==> src/rtl/halo_exchange_ctrl.sv <==
// Per-tile halo exchange sequencer: compute wait, neighbor clear-to-send handshake,
// row-major halo coordinate stream, neighbor completion sync and a completion pulse.
module halo_exchange_ctrl #(
    parameter int TILE_SIZE = 128,
    localparam int CW = $clog2(TILE_SIZE)
) (
    input  logic          clk,
    input  logic          reset,
    input  logic          start,
    input  logic [2:0]    kernel_size,
    input  logic          cycle_done,
    input  logic [7:0]    neighbor_present,
    input  logic [7:0]    neighbor_cts,
    input  logic [7:0]    neighbor_exchange_done,
    input  logic          halo_ready,
    output logic          busy,
    output logic          clear_to_send,
    output logic          halo_valid,
    output logic [CW-1:0] halo_row,
    output logic [CW-1:0] halo_column,
    output logic          exchange_done,
    output logic          channel_group_done,
    output logic [2:0]    state_dbg
);

    typedef enum logic [2:0] {
        IDLE      = 3'd0,
        COMPUTE   = 3'd1,
        HANDSHAKE = 3'd2,
        SEND      = 3'd3,
        SYNC      = 3'd4,
        DONE      = 3'd5
    } state_t;

    localparam logic [CW-1:0] LAST = CW'(TILE_SIZE - 1);

    state_t      state;
    logic [2:0]  halo_width;
    logic [CW-1:0] h_cw;
    logic [CW-1:0] hi_start;
    logic        interior_row;
    logic        last_coord;
    logic        all_cts;
    logic        all_done;

    // Absent neighbors never hold up the handshake or the completion sync.
    assign all_cts  = &(neighbor_cts | ~neighbor_present);
    assign all_done = &(neighbor_exchange_done | ~neighbor_present);

    // hi_start = TILE_SIZE - H, formed without ever reaching TILE_SIZE (only used when H > 0).
    assign h_cw         = CW'(halo_width);
    assign hi_start     = LAST - h_cw + CW'(1);
    assign interior_row = (halo_row >= h_cw) && (halo_row < hi_start);
    assign last_coord   = (halo_row == LAST) && (halo_column == LAST);

    assign state_dbg = state;

    // halo_valid/halo_ready: a coordinate transfers on a rising edge where both are high;
    // while halo_ready is low, halo_valid and the coordinate hold unchanged.
    always_ff @(posedge clk or posedge reset) begin
        if (reset) begin
            state              <= IDLE;
            halo_width         <= '0;
            busy               <= 1'b0;
            clear_to_send      <= 1'b0;
            halo_valid         <= 1'b0;
            halo_row           <= '0;
            halo_column        <= '0;
            exchange_done      <= 1'b0;
            channel_group_done <= 1'b0;
        end else begin
            case (state)
                IDLE: begin
                    if (start) begin
                        state      <= COMPUTE;
                        busy       <= 1'b1;
                        halo_width <= kernel_size >> 1;
                    end
                end
                COMPUTE: begin
                    if (cycle_done) begin
                        state         <= HANDSHAKE;
                        clear_to_send <= 1'b1;
                    end
                end
                HANDSHAKE: begin
                    if (all_cts) begin
                        if (halo_width != 3'd0) begin
                            state       <= SEND;
                            halo_valid  <= 1'b1;
                            halo_row    <= '0;
                            halo_column <= '0;
                        end else begin
                            state         <= SYNC;
                            exchange_done <= 1'b1;
                        end
                    end
                end
                SEND: begin
                    if (halo_valid && halo_ready) begin
                        if (last_coord) begin
                            state         <= SYNC;
                            halo_valid    <= 1'b0;
                            exchange_done <= 1'b1;
                            halo_row      <= '0;
                            halo_column   <= '0;
                        end else if (halo_column == LAST) begin
                            halo_column <= '0;
                            halo_row    <= halo_row + CW'(1);
                        end else if (interior_row && (halo_column == h_cw - CW'(1))) begin
                            halo_column <= hi_start;
                        end else begin
                            halo_column <= halo_column + CW'(1);
                        end
                    end
                end
                SYNC: begin
                    if (all_done) begin
                        state              <= DONE;
                        channel_group_done <= 1'b1;
                        exchange_done      <= 1'b0;
                        clear_to_send      <= 1'b0;
                    end
                end
                DONE: begin
                    state              <= IDLE;
                    channel_group_done <= 1'b0;
                    busy               <= 1'b0;
                end
                default: begin
                    state <= IDLE;
                end
            endcase
        end
    end

endmodule

==> config.mk <==
export PLATFORM = asap7
export DESIGN_NAME = halo_exchange_ctrl
export DESIGN_NICKNAME = d
export VERILOG_FILES = /design/src/rtl/halo_exchange_ctrl.sv
export SDC_FILE = /design/constraint.sdc
export NUM_CORES = 1
export LEC_CHECK = 0
export ABC_AREA = 1
export BUFFER_PORTS_ARGS = -buffer_cell BUFx2_ASAP7_75t_R
export CORE_UTILIZATION = 48
export CORNER = BC
export CTS_BUF_LIST = BUFx4_ASAP7_75t_R BUFx8_ASAP7_75t_R
export DETAILED_ROUTE_END_ITERATION = 8
export GPL_ROUTABILITY_DRIVEN = 0
export HOLD_SLACK_MARGIN = 3.0
export PLACE_DENSITY = 0.72
export SLEW_MARGIN = 10
export SYNTH_ARGS = -nofsm -noshare
export SYNTH_HDL_FRONTEND = slang
export SYNTH_SLANG_ARGS = --single-unit
==> constraint.sdc <==
# times in ps, capacitances in fF
create_clock -name clk -period 255 [get_ports clk]
set_input_delay 25.5 -clock clk [delete_from_list [all_inputs] [get_ports clk]]
set_output_delay 25.5 -clock clk [all_outputs]
set_load 0.5 [all_outputs]
==> results of run 1 <==
==> critical path, delay by kind of cell, from the launching register on <==
family,cells,cell delay (ps)
DFF,1,61
AOI/OAI and AO/OA,3,47
buffers and inverters,2,24
and+or+nand+nor,3,77
==> synthesized netlist by cell type <==
master / instances
AND2x2: 8
AND3x1: 9
AND3x4: 1
AO21x1: 5
AO221x1: 1
AO22x1: 1
AOI211x1: 1
AOI21x1: 10
AOI22x1: 8
BUFx12f: 1
BUFx2: 5
BUFx6f: 1
DFFASRHQNx1: 24
INVx1: 57
INVx2: 2
INVx4: 2
INVx8: 1
NAND2x1: 39
NAND2x2: 5
NAND3x1: 12
NOR2x1: 26
NOR2x2: 3
NOR3x1: 5
OA21x2: 9
OAI21x1: 24
OAI22x1: 8
OR2x2: 1
OR3x1: 1
TIEHIx1: 1
XNOR2x2: 2
XOR2x2: 8
==> layout make-up <==
cell class / instances / area, um^2
fillers: 410 / 27.3
flip-flops and latches: 24 / 9.10
well taps: 60 / 1.75
tie cells: 24 / 1.05
inverters: 62 / 2.93
multi-input cells: 187 / 21.2
repair buffers: 57 / 4.18
clock buffers: 3 / 0.306
==> state kept, by name, summed over array words and instances, names as in the netlist <==
name,cells
halo_column,7
halo_row,7
state_dbg,3
halo_width,2
busy,1
channel_group_done,1
clear_to_send,1
exchange_done,1
halo_valid,1
==> cell families after synthesis <==
family | share of synthesized area
compound gates | 0.238
xor+xnor | 0.0472
buf+inv | 0.109
flops | 0.268
other cells | 0.00129
simple gates | 0.337
==> through the flow <==
| stage | hold slack [ps] | std cells | utilization | worst slack, ps | area, um^2 |
|---|---|---|---|---|---|
| floorplan | 28.4 | 304 | - | 39.6 | 35.0 |
| detailed placement | 39.8 | 411 | 0.589 | 30.1 | 39.9 |
| global route | 8.84 | 417 | 0.597 | 18.3 | 40.5 |
| finish | 9.11 | 417 | 0.597 | 27.0 | 40.5 |
| global placement | 39.5 | 411 | 0.589 | 30.3 | 39.9 |
| CTS | 8.72 | 417 | 0.597 | 28.6 | 40.5 |
==> power by group <==
part           leakage [uW]  total, uW  switching (uW)  internal (uW)
registers           0.00260        241            58.4            182
clock network      0.000228       71.4            42.8           28.6
logic                0.0183        723             438            284
==> what timing repair did <==
action	CTS	global route
resized for setup	0	0
hold endpoints to repair	3	0
hold buffers	3	0
==> worst min path at each step <==
stage	endpoint	depth (start not counted)	startpoint	slack [ps]
detailed placement	exchange_done	1	exchange_done	40
finish	halo_width[1]	3	kernel_size[2]	9
global placement	exchange_done	1	exchange_done	40
floorplan	halo_width[0]	1	kernel_size[1]	28
global route	halo_width[1]	3	kernel_size[2]	9
CTS	halo_width[1]	3	kernel_size[2]	9
==> layer usage <==
metal / vias to the layer above / share of wire
M5: 0 / 0.034
M3: 105 / 0.48
M6: 0 / 0
M7: - / 0
M2: 1340 / 0.40
M4: 22 / 0.086
M1: 1016 / -
==> impl_metrics.yaml, run 1 <==
outcome:
  status: "finished, final reports clean"
pwr:
  totalPowerFinal_uw: 1030
  peakVddDrop_mv: 6.31
  power_per_cell_area_mw_per_mm2: 25600
  p_leak_uw: 0.0212
timing:
  final.setup.tns_ps: 0
  grt_setup_unrepaired: "false"
  period_minus_slack_ps: 228
  period_share: 0.894
  timing.max_slew.rel_slack: 0.502
  max_slew.worst_pin.slew_ps: 159
  finalClockSkew_ps: 2.61
  maxClockFrequency_ghz: 4.39
  final_hold_viol_count: 0
  timing_max_transition_violations_final: 0
  setup_violations: 0
flow_run:
  cap_viol_max_count: 0
cts:
  cts_inserted_buffers: 3
  clk_latency_ps: 40
  cts.reportedPaths.clkPinSlew_ps: 18
  post_cts.repair.setup_buffers: 0
  tritoncts: "built"
  tritoncts_num_sinks: 24
  clockRootBuffer: "BUFx4"
  cts.htree.levels: 1
  clock_tree.buffer_depth: 2
synth:
  top_cells_by_area_in_the_synthesized_netlist: "DFFASRHQNx1 (27%), NAND2x1 (10%), OAI21x1 (8.2%)"
  synth.distinct_cells: 31
  netlist_instances: 281
  yosys_warnings: 1
  syn_area_um2: 34.0
  yosys.area.top_type: "DFFASRHQNx1"
  synth_seq_area_share: 0.268
  post-synth-top-area-fraction: 0.268
  postSynthRegisterBits: 24
  syn-mean-instance-area_um2: 0.121
global_routing:
  m4_capacity_usage_during_global_routing: 0.0292
  grt_pass1_wl_um: 1060
  grt_max_degree: 25
  number_of_global_route_vias_before_repair: 2474
  grt.total_usage: 0.0735
  grt_use_m2: 0.169
  grt_most_used_layer: "M2"
  globalRoutem3Util: 0.141
  overflow_after_grt: 0
drt:
  vias: 2483
  firstDrtPassIters: 3
  drc: 0
  routed-wl-m4_um: 54
  routed_length_on_m2_um: 251
  drt_iter0_markers: 24
  postRouteWirelength_um: 626
  vias_per_cell: 5.95
  wire_per_inst_um: 1.50
  m3RoutedLength_um: 298
  postRouteAntennaNets: 0
setup_path:
  rrSetupSlack_ps: 27
  worstPathCellList: "INVx4 -> AND3x4 -> INVx8 -> AOI21x1 -> AOI21x1 -> NAND2x2 -> OAI21x1 -> NAND2x2"
  timing.rr.end: "halo_row[1]"
  r2r.worst_path.cells: 8
  cp_slowest_cell: "DFFASRHQNx1"
  rr_startpoint: "state_dbg[0]"
  critical_path_class: "flop to flop"
  setup.worst_path.end_class: "flop"
  worstSetupStartpoint: "state_dbg[0]"
  cp-start-kind: "flop"
  setup.worst_path.end: "halo_row[1]"
  data_arrival_time_of_the_worst_path_ps: 256
  worst-endpoint-required_ps: 283
  cpPeakStageDelay_ps: 61
  worst-path-max-fanout: 15
floorplanning:
  die-height_um: 10.4
  design.portCount: 54
  num_rows: 30
  initial_core_util: 0.502
  die_area_um2: 108
  die-width_um: 10.4
  design.core.area_um2: 67.8
place:
  buffer_ports.inserted: 52
  place_hpwl_um: 518
final_layout:
  mostFrequentLayoutCells: "INVx1 (57), BUFx2 (55), NAND2x1 (39)"
  final_common_cell: "INVx1"
  syn_to_final_growth_pct: 19.0
  antenna_cells: 0
  drive_gt1_frac: 0.286
  layout.nets: 391
hold_path:
  timing.hold.worst.class: "input port to flop"
No activity file was read; power rests on OpenSTA's default activity.
==> run 2: changes to the inputs <==
--- a/config.mk
+++ b/config.mk
@@ -14,6 +14,7 @@
 export GPL_ROUTABILITY_DRIVEN = 0
 export HOLD_SLACK_MARGIN = 3.0
 export PLACE_DENSITY = 0.72
+export SETUP_SLACK_MARGIN = 50.0
 export SLEW_MARGIN = 10
 export SYNTH_ARGS = -nofsm -noshare
 export SYNTH_HDL_FRONTEND = slang
==> impl_metrics.yaml, run 2 (synthesis results as in run 1) <==
outcome:
  status: "finished, final reports clean"
hold_path:
  min_path_cells: 3
  worstHoldStart: "kernel_size[2]"
  holdPathEnd: "halo_width[1]"
  timing.hold.worst.class: "input port to flop"
timing:
  final.setup.tns_ps: 0
  grt_setup_unrepaired: "false"
  finalClockSkew_ps: 3.24
  timing_max_transition_violations_final: 0
  timing.max_slew.rel_slack: 0.503
  setup_violations: 0
  period_share: 0.781
  period_minus_slack_ps: 199
  maxClockFrequency_ghz: 5.02
  timing.hold.ws_ps: 8.07
  max_slew.worst_pin.slew_ps: 159
  final_hold_viol_count: 0
cts:
  tritoncts_num_sinks: 24
  clockRootBuffer: "BUFx4"
  clock_tree.buffer_depth: 2
  cts_inserted_buffers: 3
  tritoncts: "built"
  cts.htree.levels: 1
  clk_latency_ps: 41
  cts.reportedPaths.clkPinSlew_ps: 22
setup_path:
  data_arrival_time_of_the_worst_path_ps: 229
  worst-endpoint-required_ps: 285
  cp-start-kind: "flop"
  critical_path_class: "flop to flop"
  rr_startpoint: "halo_column[2]"
  r2r.worst_path.cells: 7
  timing.rr.end: "halo_row[5]"
  rrSetupSlack_ps: 56
  setup.worst_path.end_class: "flop"
  worst-path-max-fanout: 9
place:
  place_hpwl_um: 525
  placed_area_um2: 39.9
  buffer_ports.inserted: 52
drt:
  drt_iter0_markers: 36
  vias_per_cell: 5.95
  postRouteWirelength_um: 674
  postRouteAntennaNets: 0
  drc: 0
  vias: 2623
  firstDrtPassIters: 2
  wire_per_inst_um: 1.53
final_layout:
  layout.nets: 414
  antenna_cells: 0
  register_area_um2: 9.10
  final_common_cell: "INVx1"
  mostFrequentLayoutCells: "INVx1 (56), BUFx2 (55), NAND2x1 (38)"
  syn_to_final_growth_pct: 26.4
  filler_cell_count: 410
  final_area_um2: 43.0
  drive_gt1_frac: 0.339
  multi_input_comb_area_um2: 21.5
floorplanning:
  design.portCount: 54
  die-height_um: 10.4
  num_rows: 30
  die_area_um2: 108
  design.core.area_um2: 67.8
  die-width_um: 10.4
  initial_core_util: 0.502
pwr:
  peakVddDrop_mv: 6.91
  power_per_cell_area_mw_per_mm2: 27300
  p_leak_uw: 0.0242
global_routing:
  grt_max_degree: 25
  number_of_global_route_vias_before_repair: 2514
  overflow_after_grt: 0
  grt_pass1_wl_um: 1090
  grt.total_usage: 0.0754
flow_run:
  cap_viol_max_count: 0
run 2: cell types whose count changed in the layout (fill, tap and decap cells not counted), sizes merged:
| cell | previous run | this run |
|---|---|---|
| BUF | 60 | 83 |
| NOR2 | 29 | 30 |
run 2: cell type report:
cell class                      count  share of cell area
Tie cell                           24              0.0244
Clock buffer                        4              0.0112
Multi-Input combinational cell    188               0.500
Sequential cell                    24               0.212
Tap cell                           60              0.0407
Inverter                           62              0.0689
Timing Repair Buffer               79               0.143
run 2: repair_timing:
item / CTS / global route
pin swaps: 2 / 2
hold endpoints to repair: 3 / 0
gates resized for setup: 3 / 3
setup buffers: 10 / 12
hold buffers: 3 / 0
setup endpoints to repair: 18 / 18
cloned: 1 / 0
run 2: worst max-delay path by stage:
stage                        start              to  slack, ps
finish              halo_column[2]     halo_row[5]         56
floorplan             state_dbg[0]     halo_row[1]         40
global route        halo_column[2]     halo_row[5]         49
CTS                   state_dbg[0]     halo_row[1]         51
global placement      state_dbg[0]  halo_column[6]         29
detailed placement    state_dbg[1]  halo_column[6]         28
run 2: worst max-delay path, cell delays in order, from the launching register on:
cell and delay (ps):
DFFASRHQNx1 52, INVx1 24, NAND3x1 14, NOR2x1 19, NOR2x2 27, INVx3 23
NAND3x1 14, NAND2x2 11
run 2: metrics by stage:
step | std cells | worst slack (ps) | utilization | total power, uW
global route | 441 | 49.4 | 0.634 | 1220
global placement | 411 | 28.9 | 0.589 | 963
CTS | 429 | 50.7 | 0.616 | 1130
finish | 441 | 55.8 | 0.634 | 1170
detailed placement | 411 | 28.1 | 0.589 | 969
floorplan | 304 | 40.2 | - | 881
run 2: per-layer routing:
metal / wire (um) / global-route usage
M2: 264 / 0.171
M3: 332 / 0.149
M4: 55 / 0.0270
M5: 22 / 0.0211
M6: 0 / 0
M7: 0 / 0
run 2: report_power, final:
part / internal [uW] / total, uW / switching (uW)
clock: 46.1 / 92.3 / 46.2
combinational: 360 / 852 / 491
sequential: 182 / 230 / 47.6
total: 589 / 1170 / 585
==> run 3: changes to the inputs <==
--- a/config.mk
+++ b/config.mk
@@ -13,7 +13,7 @@
 export DETAILED_ROUTE_END_ITERATION = 8
 export GPL_ROUTABILITY_DRIVEN = 0
 export HOLD_SLACK_MARGIN = 3.0
-export PLACE_DENSITY = 0.72
+export PLACE_DENSITY = 0.75
 export SETUP_SLACK_MARGIN = 50.0
 export SLEW_MARGIN = 10
 export SYNTH_ARGS = -nofsm -noshare
==> constraint.sdc (replaced) <==
# times in ps, capacitances in fF
create_clock -name clk -period 168 [get_ports clk]
set_input_delay 16.8 -clock clk [delete_from_list [all_inputs] [get_ports clk]]
set_output_delay 16.8 -clock clk [all_outputs]
set_load 0.5 [all_outputs]
==> impl_metrics.yaml, run 3 (synthesis results as in run 1) <==
floorplanning:
  design.core.area_um2: 67.8
  num_rows: 30
  die-height_um: 10.4
  design.portCount: 54
  die-width_um: 10.4
  initial_core_util: 0.502
  die_area_um2: 108
timing:
  final_hold_viol_count: 0
  timing.max_slew.rel_slack: 0.732
  finalClockSkew_ps: 2.85
  timing.final.ws_setup_ps: -26.9
  grt_setup_unrepaired: "true"
  timing_max_transition_violations_final: 0
  period_minus_slack_ps: 195
  maxClockFrequency_ghz: 5.13
  period_share: 1.16
  max_slew.worst_pin.slew_ps: 85.8
  timing.hold.ws_ps: 2.80
  setup_violations: 22
pwr:
  power_per_cell_area_mw_per_mm2: 42800
  peakVddDrop_mv: 14.6
  p_leak_uw: 0.0334
final_layout:
  mostFrequentLayoutCells: "BUFx3 (92), INVx1 (43), BUFx2 (39)"
  filler_cell_count: 365
  drive_gt1_frac: 0.484
  final_common_cell: "BUFx3"
  antenna_cells: 0
  layout.nets: 482
  syn_to_final_growth_pct: 49.1
  final_area_um2: 50.7
setup_path:
  worstPathCellList: "INVx4 -> AND3x4 -> INVx8 -> AOI21x1 -> INVx2 -> NAND2x2 -> NOR2x1 -> BUFx3 -> NAND2x1 -> OAI21x1"
  critical-path-top-delay-family: "simple AND/OR/NAND/NOR gates"
  cp-start-kind: "flop"
  cpPeakStageDelay_ps: 56
  data_arrival_time_of_the_worst_path_ps: 231
  setup.worst_path.end_class: "flop"
  worst-path-max-fanout: 5
  cp.buffers_inverters: 4
  worst-endpoint-required_ps: 205
  cp_slowest_cell: "DFFASRHQNx1"
  critical_path_class: "flop to flop"
outcome:
  violations: "setup timing"
  status: "finished with violations"
global_routing:
  overflow_after_grt: 0
  number_of_global_route_vias_before_repair: 2835
  grt_max_degree: 14
  grt.total_usage: 0.0875
  grt_pass1_wl_um: 1250
cts:
  clockRootBuffer: "BUFx4"
  clock_tree.buffer_depth: 2
  cts_inserted_buffers: 3
  clk_latency_ps: 40
  cts.htree.levels: 1
  cts.reportedPaths.clkPinSlew_ps: 20
  tritoncts_num_sinks: 24
  tritoncts: "built"
place:
  dpl_ws_ps: -25.8
  place_hpwl_um: 612
  placed_area_um2: 44.9
  buffer_ports.inserted: 52
drt:
  vias: 2933
  wire_per_inst_um: 1.63
  drt_iter0_markers: 57
  drc: 0
  firstDrtPassIters: 3
  postRouteAntennaNets: 0
  vias_per_cell: 5.77
  postRouteWirelength_um: 826
flow_run:
  cap_viol_max_count: 0
hold_path:
  timing.hold.worst.class: "input port to asynchronous set/reset pin"
-- run 3: metal layers --
layer | GRT usage | vias up | wire [um]
M1 | - | 1199 | -
M2 | 0.190 | 1551 | 283
M3 | 0.189 | 158 | 436
M4 | 0.0233 | 25 | 82
M5 | 0.0200 | 0 | 23
M6 | 0 | 0 | 0
M7 | 0 | - | 0
-- run 3: cell type report --
cell class	count	area (um^2)	share of cell area
clock buffer	3	0.306	0.00604
multi-input combinational	188	22.1	0.435
timing repair buffer	147	13.2	0.260
sequential	24	9.10	0.180
inverter	62	3.22	0.0636
tie	24	1.05	0.0207
tap	60	1.75	0.0345
-- run 3: path summary, 6_finish.rpt --
check	to	from	cells after the start	slack (ps)
min in group clk	clear_to_send	cycle_done	4	3
max	halo_column[1]	state_dbg[0]	10	-27
max reg2reg	halo_column[1]	state_dbg[0]	10	-27
min	clear_to_send	reset	3	3
max in group asynchronous	halo_column[0]	reset	4	108
min reg2reg	channel_group_done	channel_group_done	2	48
-- run 3: repair_timing --
action | 4_1_cts | 5_1_grt
hold buffers | 7 | 0
setup endpoints to repair | 46 | 46
setup buffers | 20 | 12
gates resized for setup | 57 | 10
pin swaps | 7 | 16
cloned | 1 | 0
endpoints found under the hold margin | 16 | 0
-- run 3: metrics by stage --
step,power (uW),instances,setup TNS (ps),utilization
floorplan,1340,304,-725,-
global placement,1710,465,-345,0.662
detailed placement,1720,465,-377,0.662
CTS,2040,496,-376,0.725
global route,2230,508,-536,0.748
finish,2170,508,-451,0.748
-- run 3: worst min-delay path, cell delays in order --
cell and delay [ps]:
BUFx2 10, BUFx2 12, INVx1 33
-- run 3: report_power, final --
part | internal, uW | switching [uW]
logic | 836 | 880
clock network | 43.4 | 66.0
registers | 276 | 68.0
